$ cat src/rtl/lcd_pkg.sv
// Shared opcodes, image geometry and sequencer state encoding
// for the LCD host-side command sequencer.
package lcd_pkg;

   localparam logic [3:0] CMD_WRITE = 4'd0;
   localparam logic [3:0] CMD_UP    = 4'd1;
   localparam logic [3:0] CMD_DOWN  = 4'd2;
   localparam logic [3:0] CMD_LEFT  = 4'd3;
   localparam logic [3:0] CMD_RIGHT = 4'd4;
   localparam logic [3:0] CMD_MAXOP = 4'd5;
   localparam logic [3:0] CMD_MIN   = 4'd6;
   localparam logic [3:0] CMD_AVG   = 4'd7;
   localparam logic [3:0] CMD_CCWR  = 4'd8;
   localparam logic [3:0] CMD_CWR   = 4'd9;
   localparam logic [3:0] CMD_MX    = 4'd10;
   localparam logic [3:0] CMD_MY    = 4'd11;
   localparam logic [3:0] CMD_MAX   = 4'd11;

   localparam int IMG_W   = 8;
   localparam int IMG_PIX = 64;

   typedef enum logic [2:0] {
      S_WAIT_RDY,
      S_ISSUE,
      S_GAP,
      S_WAIT_DONE,
      S_FINISHED
   } state_e;

   function automatic logic is_legal(input logic [3:0] op);
      return op <= CMD_MAX;
   endfunction

endpackage

$ cat src/rtl/lcd_host_seq_if.sv
// Bundle of the upstream queue, controller command, IRAM capture
// and readback signals of the LCD host sequencer.
interface lcd_host_seq_if #(
   parameter int PIX_W  = 8,
   parameter int ADDR_W = 6
);
   logic [3:0]        in_cmd;
   logic              in_valid;
   logic              in_ready;
   logic              illegal_cmd;
   logic [3:0]        cmd;
   logic              cmd_valid;
   logic              busy;
   logic              done;
   logic              IRAM_valid;
   logic [ADDR_W-1:0] IRAM_A;
   logic [PIX_W-1:0]  IRAM_D;
   logic [ADDR_W-1:0] rd_addr;
   logic [PIX_W-1:0]  rd_data;
   logic [6:0]        pix_cnt;
   logic              frame_done;

   modport master (
      input  in_cmd, in_valid, busy, done,
      input  IRAM_valid, IRAM_A, IRAM_D, rd_addr,
      output in_ready, illegal_cmd, cmd, cmd_valid,
      output rd_data, pix_cnt, frame_done
   );

   modport slave (
      output in_cmd, in_valid, busy, done,
      output IRAM_valid, IRAM_A, IRAM_D, rd_addr,
      input  in_ready, illegal_cmd, cmd, cmd_valid,
      input  rd_data, pix_cnt, frame_done
   );
endinterface

$ cat src/rtl/lcd_cmd_fifo.sv
// Synchronous opcode FIFO; storage is not reset, pointers are.
module lcd_cmd_fifo #(
   parameter int DEPTH = 8,
   parameter int W     = 4
) (
   input  logic         clk,
   input  logic         reset,
   input  logic         push,
   input  logic [W-1:0] din,
   input  logic         pop,
   output logic [W-1:0] dout,
   output logic         full,
   output logic         empty
);
   localparam int AW = $clog2(DEPTH);

   logic [W-1:0] mem_q [DEPTH];
   logic [AW-1:0] wr_q, wr_d, rd_q, rd_d;
   logic [AW:0]   cnt_q, cnt_d;
   logic          do_push, do_pop;

   assign full    = cnt_q == (AW+1)'(DEPTH);
   assign empty   = cnt_q == '0;
   assign do_push = push && !full;
   assign do_pop  = pop && !empty;
   assign dout    = mem_q[rd_q];

   always_comb begin
      wr_d  = wr_q;
      rd_d  = rd_q;
      cnt_d = cnt_q;
      if (do_push) wr_d = wr_q + 1'b1;
      if (do_pop)  rd_d = rd_q + 1'b1;
      if (do_push && !do_pop) cnt_d = cnt_q + 1'b1;
      else if (do_pop && !do_push) cnt_d = cnt_q - 1'b1;
   end

   always_ff @(posedge clk or posedge reset) begin
      if (reset) begin
         wr_q  <= '0;
         rd_q  <= '0;
         cnt_q <= '0;
      end else begin
         wr_q  <= wr_d;
         rd_q  <= rd_d;
         cnt_q <= cnt_d;
      end
   end

   always_ff @(posedge clk) begin
      if (do_push) mem_q[wr_q] <= din;
   end
endmodule

$ cat src/rtl/lcd_host_seq.sv
// Host sequencer: queues opcodes, paces issue to the LCD controller,
// captures the IRAM write-out into a local frame store.
module lcd_host_seq
   import lcd_pkg::*;
#(
   parameter int CMD_DEPTH = 8,
   parameter int PIX_W     = 8,
   parameter int ADDR_W    = 6
) (
   input logic clk,
   input logic reset,
   lcd_host_seq_if.master bus
);
   localparam int NPIX = 2 ** ADDR_W;

   state_e          state_q, state_d;
   logic [3:0]      cmd_q, cmd_d;
   logic            cv_q, cv_d;
   logic            ill_q, ill_d;
   logic            fd_q, fd_d;
   logic [6:0]      pix_q, pix_d;
   logic [PIX_W-1:0] rd_q;
   logic [PIX_W-1:0] mem_q [NPIX];

   logic       f_push, f_pop, f_full, f_empty;
   logic [3:0] f_head;
   logic       accept, cap;

   // in_ready is held low while reset is asserted, not just after it
   assign bus.in_ready = !reset && !f_full && state_q != S_FINISHED;
   assign accept = bus.in_valid && bus.in_ready;
   assign f_push = accept && is_legal(bus.in_cmd);
   assign f_pop  = state_q == S_WAIT_RDY && !bus.busy && !f_empty;
   assign cap    = state_q == S_WAIT_DONE && !bus.done && bus.IRAM_valid;

   lcd_cmd_fifo #(.DEPTH(CMD_DEPTH), .W(4)) u_fifo (
      .clk   (clk),
      .reset (reset),
      .push  (f_push),
      .din   (bus.in_cmd),
      .pop   (f_pop),
      .dout  (f_head),
      .full  (f_full),
      .empty (f_empty)
   );

   always_comb begin
      state_d = state_q;
      cmd_d   = cmd_q;
      cv_d    = 1'b0;
      fd_d    = 1'b0;
      ill_d   = accept && !is_legal(bus.in_cmd);
      pix_d   = pix_q;
      unique case (state_q)
         S_WAIT_RDY: if (f_pop) begin
            cmd_d   = f_head;
            cv_d    = 1'b1;
            state_d = S_ISSUE;
         end
         S_ISSUE: state_d = (cmd_q == CMD_WRITE) ? S_WAIT_DONE : S_GAP;
         // controller raises busy one cycle after the strobe
         S_GAP: state_d = S_WAIT_RDY;
         S_WAIT_DONE: begin
            if (bus.done) begin
               fd_d    = 1'b1;
               state_d = S_FINISHED;
            end else if (cap && pix_q != 7'd127) begin
               pix_d = pix_q + 7'd1;
            end
         end
         S_FINISHED: state_d = S_FINISHED;
         default: state_d = S_WAIT_RDY;
      endcase
   end

   always_ff @(posedge clk or posedge reset) begin
      if (reset) begin
         state_q <= S_WAIT_RDY;
         cmd_q   <= '0;
         cv_q    <= 1'b0;
         ill_q   <= 1'b0;
         fd_q    <= 1'b0;
         pix_q   <= '0;
         rd_q    <= '0;
      end else begin
         state_q <= state_d;
         cmd_q   <= cmd_d;
         cv_q    <= cv_d;
         ill_q   <= ill_d;
         fd_q    <= fd_d;
         pix_q   <= pix_d;
         rd_q    <= mem_q[bus.rd_addr];
      end
   end

   // frame store survives reset
   always_ff @(posedge clk) begin
      if (cap) mem_q[bus.IRAM_A] <= bus.IRAM_D;
   end

   assign bus.cmd         = cmd_q;
   assign bus.cmd_valid   = cv_q;
   assign bus.illegal_cmd = ill_q;
   assign bus.frame_done  = fd_q;
   assign bus.pix_cnt     = pix_q;
   assign bus.rd_data     = rd_q;
endmodule

$ cat src/flat_wrapper.sv
// flat-port wrapper written by rule: the top's interface ports become plain ports
module lcd_host_seq_flat import lcd_pkg::*;
#(
   parameter int CMD_DEPTH = 8,
   parameter int PIX_W     = 8,
   parameter int ADDR_W    = 6
)
  (clk, reset, bus_in_cmd, bus_in_valid, bus_busy, bus_done, bus_IRAM_valid, bus_IRAM_A, bus_IRAM_D, bus_rd_addr, bus_in_ready, bus_illegal_cmd, bus_cmd, bus_cmd_valid, bus_rd_data, bus_pix_cnt, bus_frame_done);
  lcd_host_seq_if #(.PIX_W(PIX_W), .ADDR_W(ADDR_W)) bus_i ();
  input logic clk;
  input logic reset;
  input wire logic [$bits(bus_i.in_cmd)-1:0] bus_in_cmd;
  input wire logic [$bits(bus_i.in_valid)-1:0] bus_in_valid;
  input wire logic [$bits(bus_i.busy)-1:0] bus_busy;
  input wire logic [$bits(bus_i.done)-1:0] bus_done;
  input wire logic [$bits(bus_i.IRAM_valid)-1:0] bus_IRAM_valid;
  input wire logic [$bits(bus_i.IRAM_A)-1:0] bus_IRAM_A;
  input wire logic [$bits(bus_i.IRAM_D)-1:0] bus_IRAM_D;
  input wire logic [$bits(bus_i.rd_addr)-1:0] bus_rd_addr;
  output wire logic [$bits(bus_i.in_ready)-1:0] bus_in_ready;
  output wire logic [$bits(bus_i.illegal_cmd)-1:0] bus_illegal_cmd;
  output wire logic [$bits(bus_i.cmd)-1:0] bus_cmd;
  output wire logic [$bits(bus_i.cmd_valid)-1:0] bus_cmd_valid;
  output wire logic [$bits(bus_i.rd_data)-1:0] bus_rd_data;
  output wire logic [$bits(bus_i.pix_cnt)-1:0] bus_pix_cnt;
  output wire logic [$bits(bus_i.frame_done)-1:0] bus_frame_done;
  assign bus_i.in_cmd = bus_in_cmd;
  assign bus_i.in_valid = bus_in_valid;
  assign bus_i.busy = bus_busy;
  assign bus_i.done = bus_done;
  assign bus_i.IRAM_valid = bus_IRAM_valid;
  assign bus_i.IRAM_A = bus_IRAM_A;
  assign bus_i.IRAM_D = bus_IRAM_D;
  assign bus_i.rd_addr = bus_rd_addr;
  assign bus_in_ready = bus_i.in_ready;
  assign bus_illegal_cmd = bus_i.illegal_cmd;
  assign bus_cmd = bus_i.cmd;
  assign bus_cmd_valid = bus_i.cmd_valid;
  assign bus_rd_data = bus_i.rd_data;
  assign bus_pix_cnt = bus_i.pix_cnt;
  assign bus_frame_done = bus_i.frame_done;
  lcd_host_seq #(.CMD_DEPTH(CMD_DEPTH), .PIX_W(PIX_W), .ADDR_W(ADDR_W)) u_core (.clk(clk), .reset(reset), .bus(bus_i));
endmodule
$ cat config.mk
export PLATFORM = ihp-sg13g2
export DESIGN_NAME = lcd_host_seq_flat
export DESIGN_NICKNAME = d
export VERILOG_FILES = /design/src/rtl/lcd_pkg.sv /design/src/rtl/lcd_host_seq_if.sv /design/src/rtl/lcd_cmd_fifo.sv /design/src/rtl/lcd_host_seq.sv /design/src/flat_wrapper.sv
export SDC_FILE = /design/constraint.sdc
export NUM_CORES = 1
export LEC_CHECK = 0
export BUFFER_PORTS_ARGS = -buffer_cell sg13g2_buf_2
export CORE_ASPECT_RATIO = 1.25
export CORE_MARGIN = 20
export CORE_UTILIZATION = 50
export DETAILED_ROUTE_END_ITERATION = 10
export GPL_TIMING_DRIVEN = 0
export PLACE_DENSITY = 0.77
export SLEW_MARGIN = 20
export SYNTH_ARGS = -nofsm -noshare
export SYNTH_HDL_FRONTEND = slang
export SYNTH_SLANG_ARGS = --single-unit
export TNS_END_PERCENT = 10
$ cat constraint.sdc
create_clock -name clk -period 1.71 [get_ports clk]
set_input_delay 0.342 -clock clk [delete_from_list [all_inputs] [get_ports clk]]
set_output_delay 0.342 -clock clk [all_outputs]
set_load 0.03 [all_outputs]
==> results of run 1 <==
stage by stage:
step	hold slack (ns)	cell area, um^2	instances
after floorplan	0.272	53400	2400
after global placement	0.284	53700	2428
after detailed placement	0.304	54500	2539
after CTS	0.147	59300	2639
after global routing	0.148	59400	2638
final	0.200	59400	2638
cells by family (layout without fill, tap and decap cells):
kind of cell	after synthesis	after routing	synth area share [%]
muxes	701	701	31.3
and+or+nand+nor	260	260	4.82
AOI/OAI and AO/OA	65	65	1.36
DFF	579	579	57.3
xor gates and xnor gates	13	13	0.381
buffers and inverters	238	476	4.76
other	1	544	0.0147
critical path: stages:
cell and delay, ns:
buf_4 0.08, buf_4 0.15, buf_4 0.16, buf_8 0.13, buf_2 0.15, buf_8 0.12
nand2_1 0.11, nand4_1 0.09, nand4_1 0.19, a221oi_1 0.34
how the worst min path moves through the flow:
stage,to,slack [ns]
after floorplan,u_core.u_fifo.cnt_q[3],0.27
after global placement,u_core.u_fifo.cnt_q[3],0.28
after detailed placement,u_core.bus.pix_cnt[3],0.30
after CTS,u_core.bus.illegal_cmd,0.15
after global routing,u_core.bus.illegal_cmd,0.15
final,u_core.bus.frame_done,0.20
layout make-up:
class / instances / area, um^2 / area share, %
Buffer: 227 / 2360 / 3.98
Clock buffer: 98 / 4450 / 7.49
Inverter: 10 / 54.4 / 0.0917
Multi-Input combinational cell: 1039 / 18700 / 31.6
Sequential cell: 579 / 28400 / 47.8
Tie cell: 544 / 3950 / 6.65
Timing Repair Buffer: 141 / 1470 / 2.47
where the power goes:
part	switching (mW)	internal [mW]
Sequential	0.303	19.5
Combinational	1.55	1.52
Clock	4.13	8.31
registers in the layout (all words and copies together) (netlist names):
| register | count |
|---|---|
| u_core.bus.cmd | 4 |
| u_core.bus.cmd_valid | 1 |
| u_core.bus.frame_done | 1 |
| u_core.bus.illegal_cmd | 1 |
| u_core.bus.pix_cnt | 7 |
| u_core.bus.rd_data | 8 |
| u_core.mem_q | 512 |
| u_core.state_q | 3 |
| u_core.u_fifo.cnt_q | 4 |
| u_core.u_fifo.mem_q | 32 |
| u_core.u_fifo.rd_q | 3 |
| u_core.u_fifo.wr_q | 3 |
synthesized netlist by cell type (4+ instances only):
cell type and count:
buf_4 58, nor2b_1 16, nor3_2 6, nand3_1 19, nand2b_1 16, nand3b_1 4
o21ai_1 21, or4_1 4, buf_1 97, a22oi_1 18, a221oi_1 7, buf_2 68
nor2_1 53, nor2_2 19, and3_2 5, and2_1 10, and4_1 4, nand4_1 13
mux4_1 139, a21oi_1 16, dfrbpq_1 579, xnor2_1 10, mux2_1 562, nand2_1 63
buf_8 4, inv_1 10, nor3_1 11
repair_timing:
action | in CTS | in global routing
endpoints found under the setup margin | 234 | 181
pin swaps | 5 | 3
setup buffers | 2 | 0
resized for setup | 71 | 18
per-layer routing:
metal   vias to the layer above  part of all wire (%)  wire length (um)  global-route usage, %
Metal5                        -                  0.21               249                      0
Metal3                      677                    42             48500                   17.8
Metal1                     8350                     -                 -                      -
Metal2                     8584                    51             59900                   29.8
Metal4                       26                   7.0              8120                   1.75
==> results_dict.tcl, run 1 <==
set metrics [dict create \
    clk-insertion-delay-late_ns 0.33 \
    synth_area_um2 49500 \
    avgViaCountPerCell 6.69 \
    period_needed_ns 1.75 \
    routed_wl_um 117000 \
    rr_startpoint "u_core.state_q[1]" \
    p_leak_nw 2850 \
    rr_worst_depth 11 \
    violations "fanout limit, setup timing" \
    r2r_end "u_core.mem_q[61][2]" \
    final_nets 2662 \
    wl_per_cell_um 44.2 \
    drive_gt1_share_pct 12.5 \
    drv_cap 0 \
    coreArea_um2 97700 \
    finalCritPeriodShare_pct 102 \
    cts_max_level 4 \
    synth_top_area_share_pct 57.3 \
    synth-seq-cells 579 \
    grt_use_total_pct 12.0 \
    grt_pass1_vias 18100 \
    netlist_instances 1857 \
    clockBufferDepth 3 \
    critPathKind "in -> reg" \
    skew_ns 0.00716 \
    diodes 0 \
    io_pins 53 \
    post-place-ws_ns -1.42 \
    die_h_um 392 \
    grt_overflow 0 \
    drt_iter0_drc 1320 \
    dieArea_um2 126000 \
    grt_first_pass_wirelength_um 163000 \
    final-hold-violation-count 0 \
    r2r_slack_ns 0.07 \
    tritoncts "done" \
    fp-row-count 92 \
    slew_headroom_pct 81.6 \
    synth_top_cell_by_area "dfrbpq_1" \
    synth_ff_type "dfrbpq_1" \
    num-fill-cells 4405 \
    cp-startpoint "bus_rd_addr[0]" \
    status "finished with violations" \
    final_cell_mix "dfrbpq_1, mux2_1, tiehi" \
    worst_slack_ns -0.0417 \
    initial_core_util_pct 50.7 \
    cts_buffers 90 \
    gp_congestion 0.500 \
    cts_root_buffer "buf_16" \
    crit_fanout 8 \
    endpoint_kind "register" \
    hold_buffers 0 \
    p_total_mw 35.4 \
    areaGrowthSynthToFinish_pct 20.0 \
    vias 17600 \
    final.setup.tns_ns -0.0633 \
    startpoint_type "input port" \
    ir_drop_uv 10500 \
    slew_violations 0 \
    drc 0 \
    dpl.hpwl_um 90200 \
    numPortBuffers 28 \
    cts.sinks 579 \
    rsz0062_at_grt "true" \
    final_common_cell "dfrbpq_1" \
    crit_arrival_ns 1.87 \
    required_ns 1.82 \
    first_pass_iters 5 \
    power_density_nw_per_um2 596 \
    hp-class "in -> reg" \
    yosys_warnings 1 \
    grt_max_degree 17 \
    setup_viol 2 \
    hold_path_depth 3 \
    yosysUniqueCellTypes 38 \
    worst_slew_pin_slew_ns 0.462 \
    yosys-top-cells-area "dfrbpq_1, mux2_1, mux4_1, buf_4, buf_1" \
    taps 0 \
    die_w_um 321 \
    yosysSeqAreaShare_pct 57.3 \
    fmax_mhz 571 \
    endpoint "u_core.bus.rd_data[7]" \
    ant_nets 0 \
    final_util_pct 60.8 \
    min-delay-start "bus_done" \
    drv_fanout 1 \
    antenna_found_initial 1 \
    syn_avg_cell_area_um2 26.6 \
    clk_pin_slew_worst_paths_ns 0.02 \
]
Note: power is estimated with default switching activity, not from simulation.
==> run 2: changes to the inputs <==
RECOVER_POWER = 50   (was not set)
==> run 2 against run 1 <==
  * The flow still finishes with violations (fanout limit, setup timing)
  * Power decreased by 0.15%
  * Critical path depth unchanged
  * Wire length about the same
  * Largest power group unchanged
==> results_dict.tcl, run 2 (synthesis results as in run 1) <==
set metrics [dict create \
    gp_congestion 0.500 \
    crit_arrival_ns 1.84 \
    switchingPower_mw 5.97 \
    critPathKind "in -> reg" \
    place_area_um2 54500 \
    design_area_um2 59200 \
    initial_core_util_pct 50.7 \
    internal_power_mw 29.4 \
    period_needed_ns 1.72 \
    slew_headroom_pct 80.5 \
    coreArea_um2 97700 \
    drv_fanout 1 \
    power_frac_seq_pct 56.2 \
    numPortBuffers 28 \
    dpl.hpwl_um 90200 \
    worst_slew_pin_slew_ns 0.488 \
    grt_max_degree 17 \
    ir_drop_uv 10500 \
    drv_cap 0 \
    taps 0 \
    final_nets 2662 \
    clockBufferDepth 3 \
    worst_slack_ns -0.0124 \
    grt_first_pass_wirelength_um 163000 \
    slew_violations 0 \
    power_density_nw_per_um2 596 \
    cts_root_buffer "buf_16" \
    grt_pass1_vias 18100 \
    final_cell_mix "dfrbpq_1, mux2_1, tiehi" \
    top_register "u_core.mem_q" \
    num-fill-cells 4442 \
    grt_overflow 0 \
    areaGrowthSynthToFinish_pct 19.8 \
    first_pass_iters 7 \
    die_h_um 392 \
    hold_buffers 0 \
    drive_gt1_share_pct 10.8 \
    cts_buffers 90 \
    p_leak_nw 2850 \
    ant_nets 0 \
    avgViaCountPerCell 6.70 \
    rsz0062_at_grt "true" \
    finalCritPeriodShare_pct 101 \
    hp-class "in -> reg" \
    comb_power_share_pct 8.6 \
    violations "fanout limit, setup timing" \
    cts_max_level 4 \
    cts.sinks 579 \
    io_pins 53 \
    status "finished with violations" \
    startpoint_type "input port" \
    drc 0 \
    ff_latch_area_um2 28400 \
    endpoint_kind "register" \
    routed_wl_um 117000 \
    skew_ns 0.00704 \
    grt_use_total_pct 12.0 \
    dieArea_um2 126000 \
    setup_viol 3 \
    fmax_mhz 581 \
    clk-insertion-delay-late_ns 0.33 \
    final_common_cell "dfrbpq_1" \
    netSwitchingFraction_pct 16.9 \
    pwr-share-clk_pct 35.2 \
    die_w_um 321 \
    fp-row-count 92 \
    largest_reg_flops 512 \
    final-hold-violation-count 0 \
    tritoncts "done" \
    drt_iter0_drc 1365 \
    clk_pin_slew_worst_paths_ns 0.02 \
    p_total_mw 35.3 \
    required_ns 1.83 \
    final_util_pct 60.7 \
    multi_input_area_um2 18700 \
    vias 17700 \
    diodes 0 \
    crit_fanout 8 \
    wl_per_cell_um 44.2 \
    antenna_found_initial 1 \
]
-- run 2: changes by cell type in the layout (fill, tap and decap cells not counted) --
| cell | change |
|---|---|
| buf_1 | +41 |
| buf_2 | -33 |
| buf_4 | -8 |
| nand2_1 | +1 |
| nand2_2 | -1 |
| nor2_1 | +2 |
| nor2_2 | -2 |
| nor4_1 | +1 |
| nor4_2 | -1 |
-- run 2: power groups by stage --
| stage | clock network [mW] | registers, mW | logic [mW] |
|---|---|---|---|
| 6_report | 12.4 | 19.8 | 3.03 |
| 5_1_grt | 12.9 | 19.9 | 3.22 |
| 2_1_floorplan | 0 | 20.0 | 2.08 |
| 4_1_cts | 12.4 | 19.9 | 3.01 |
| 3_5_place_dp | 0 | 20.0 | 2.96 |
| 3_3_place_gp | 0 | 20.0 | 2.76 |
-- run 2: area by class of cell --
cell class	instances	area share (%)
tie	544	6.66
buffer	227	3.86
timing repair buffer	141	2.40
sequential	579	47.9
inverter	10	0.0919
multi-input combinational	1039	31.6
clock buffer	98	7.50
-- run 2: critical path, stage by stage --
cell and delay [ns]:
buf_4 0.08, buf_4 0.15, buf_4 0.16, buf_8 0.13
buf_2 0.14, buf_8 0.12, nand2_1 0.11, nand4_1 0.09
nand4_1 0.19, a221oi_1 0.32
-- run 2: through the flow --
stage | hold WS [ns] | setup slack [ns] | TNS, ns | instances
floorplan | 0.272 | 0.255 | 0 | 2400
global placement | 0.284 | -0.352 | -14.35 | 2428
detailed placement | 0.304 | -1.42 | -100.32 | 2539
CTS | 0.147 | 0.00216 | 0 | 2639
global route | 0.148 | -0.00178 | -0.00178 | 2638
finish | 0.197 | -0.0124 | -0.0360 | 2638
-- run 2: layer usage --
metal | up-vias | share of wire, % | wire length (um) | GRT usage (%)
Metal5 | - | 0.26 | 305 | 0
Metal1 | 8349 | - | - | -
Metal4 | 43 | 7.5 | 8720 | 1.75
Metal3 | 726 | 41 | 48400 | 17.8
Metal2 | 8560 | 51 | 59300 | 29.8
-- run 2: worst paths after layout --
| path | endpoint | slack (ns) | from | cells after the start |
|---|---|---|---|---|
| max | u_core.bus.rd_data[7] | -0.01 | bus_rd_addr[0] | 10 |
| min | u_core.bus.illegal_cmd | 0.20 | bus_in_valid | 2 |
| max reg2reg | u_core.mem_q[19][1] | 0.05 | u_core.state_q[1] | 10 |
| min reg2reg | u_core.bus.pix_cnt[3] | 0.31 | u_core.bus.pix_cnt[3] | 1 |
| max in group asynchronous | u_core.bus.cmd[3] | 0.53 | reset | 6 |
| min in group asynchronous | u_core.u_fifo.wr_q[2] | 0.31 | reset | 2 |
-- run 2: timing repair --
item,CTS,global route
setup buffers,2,0
setup endpoints to repair,234,181
cloned,0,0
resized for setup,71,18
pin swaps,5,3
==> run 3: changes to the inputs <==
PLACE_DENSITY = 0.69   (was 0.77)
==> run 3 against run 2 <==
  * The flow still finishes with violations (fanout limit, setup timing)
  * Fmax fell by 2.1%
  * Hold slack lost 0.0025 ns
  * Setup slack got worse by 0.037 ns
  * Design area about the same
==> results_dict.tcl, run 3 (synthesis results as in run 1) <==
set metrics [dict create \
    drv_fanout 1 \
    avgViaCountPerCell 6.59 \
    rr_worst_depth 9 \
    setup_viol 2 \
    crit_arrival_ns 1.93 \
    drt_iter0_drc 1399 \
    taps 0 \
    clk-insertion-delay-late_ns 0.33 \
    grt_pass1_vias 17800 \
    grt_use_total_pct 12.2 \
    ant_nets 0 \
    first_pass_iters 5 \
    gp_congestion 0.494 \
    areaGrowthSynthToFinish_pct 19.8 \
    wl_per_cell_um 44.9 \
    fmax_mhz 568 \
    hold_buffers 0 \
    vias 17400 \
    final_common_cell "dfrbpq_1" \
    antenna_found_initial 1 \
    cpMaxStageDelayCell "mux4_1" \
    period_needed_ns 1.76 \
    crit_chain "buf_4 -> buf_4 -> buf_8 -> buf_4 -> buf_8 -> mux4_1 -> a22oi_1 -> nand2_2 -> a22oi_1 -> o21ai_1" \
    drc 0 \
    tritoncts "done" \
    diodes 0 \
    critPathKind "in -> reg" \
    worst_slack_ns -0.0497 \
    r2r_end "u_core.mem_q[37][6]" \
    finalNonFillerCells 2641 \
    startpoint_type "input port" \
    slew_violations 0 \
    final_nets 2665 \
    largest_reg_flops 512 \
    grt_first_pass_wirelength_um 164000 \
    dieArea_um2 126000 \
    r2r_slack_ns 0.10 \
    drv_cap 0 \
    grt_overflow 0 \
    initial_core_util_pct 50.7 \
    rr_startpoint "u_core.state_q[1]" \
    numPortBuffers 28 \
    cts_max_level 4 \
    fp-row-count 92 \
    power_density_nw_per_um2 596 \
    coreArea_um2 97700 \
    io_pins 53 \
    cp_slowest_stage_delay_ns 0.26 \
    final_cell_mix "dfrbpq_1, mux2_1, tiehi" \
    endpoint_kind "register" \
    cts.sinks 579 \
    cts_root_buffer "buf_16" \
    grt_max_degree 17 \
    drive_gt1_share_pct 10.7 \
    place_inst 2540 \
    final_util_pct 60.7 \
    die_w_um 321 \
    p_leak_nw 2830 \
    worst_slew_pin_slew_ns 0.394 \
    endpoint "u_core.bus.rd_data[5]" \
    skew_ns 0.00827 \
    crit_fanout 8 \
    cp-startpoint "bus_rd_addr[2]" \
    slew_headroom_pct 84.3 \
    clockBufferDepth 3 \
    clk_pin_slew_worst_paths_ns 0.02 \
    status "finished with violations" \
    ir_drop_uv 8150 \
    hp-class "in -> reg" \
    cts_buffers 90 \
    critPathMostFrequentCell "buf_4" \
    top_register "u_core.mem_q" \
    required_ns 1.88 \
    violations "fanout limit, setup timing" \
    routed_wl_um 119000 \
    die_h_um 392 \
    dpl.hpwl_um 90700 \
    rsz0062_at_grt "true" \
    finalCritPeriodShare_pct 103 \
    final-hold-violation-count 0 \
]
-- run 3: cell count changes in the layout (fill, tap and decap cells not counted), moves of 2 or more --
| cell | delta |
|---|---|
| buf_8 | +5 |
| nor2_1 | +4 |
| buf_4 | -2 |
| nor2_2 | -4 |
-- run 3: layout make-up --
cell class                 count  area (um^2)
multi-input combinational   1039        18700
inverter                      10         56.2
buffer                       228         2330
timing repair buffer         143         1430
clock buffer                  98         4450
tie                          544         3950
sequential                   579        28400
fill                        4531        38400
-- run 3: report_power, final --
group | internal [mW] | switching (mW) | total, mW
clock network | 8.32 | 4.18 | 12.5
logic | 1.48 | 1.53 | 3.01
registers | 19.5 | 0.283 | 19.8
-- run 3: worst min path at each step --
stage                                       from                endpoint  slack [ns]  depth (start not counted)
final                               bus_in_valid  u_core.bus.illegal_cmd        0.19                          2
after global routing                bus_in_valid  u_core.bus.illegal_cmd        0.14                          2
after CTS                           bus_in_valid  u_core.bus.illegal_cmd        0.14                          2
after detailed placement  u_core.u_fifo.cnt_q[3]  u_core.u_fifo.cnt_q[3]        0.30                          1
after global placement     u_core.bus.pix_cnt[3]   u_core.bus.pix_cnt[3]        0.28                          1
after floorplan           u_core.u_fifo.cnt_q[3]  u_core.u_fifo.cnt_q[3]        0.27                          1
-- run 3: what timing repair did --
item                       in CTS  in global routing
gates resized for setup        80                 18
setup buffers                   2                  1
pin swaps                       6                  5
cloned                          0                  0
setup endpoints to repair     169                164
-- run 3: worst max-delay path, delay by kind of cell --
family	cells	cell delay (ns)
simple gates	1	0.11
mux	1	0.26
buf+inv	5	0.71
compound gates	3	0.47
-- run 3: stage by stage --
step	setup TNS, ns	cell area [um^2]	hold slack [ns]	worst slack [ns]	total power [mW]
after detailed placement	-65.09	54500	0.296	-1.41	23.0
after global routing	-0.0129	59300	0.136	-0.0119	36.1
after global placement	-4.34	53700	0.281	-0.399	22.7
final	-0.0909	59300	0.195	-0.0497	35.3
after floorplan	0	53400	0.272	0.255	22.0
after CTS	0	59300	0.137	0.0207	35.4
-- run 3: routing by layer --
layer	wire [um]	global-route usage [%]	vias to the layer above
Metal4	7530	1.20	37
Metal5	414	0.0300	-
Metal2	60200	30.2	8344
Metal3	50500	18.6	674
Metal1	-	-	8345
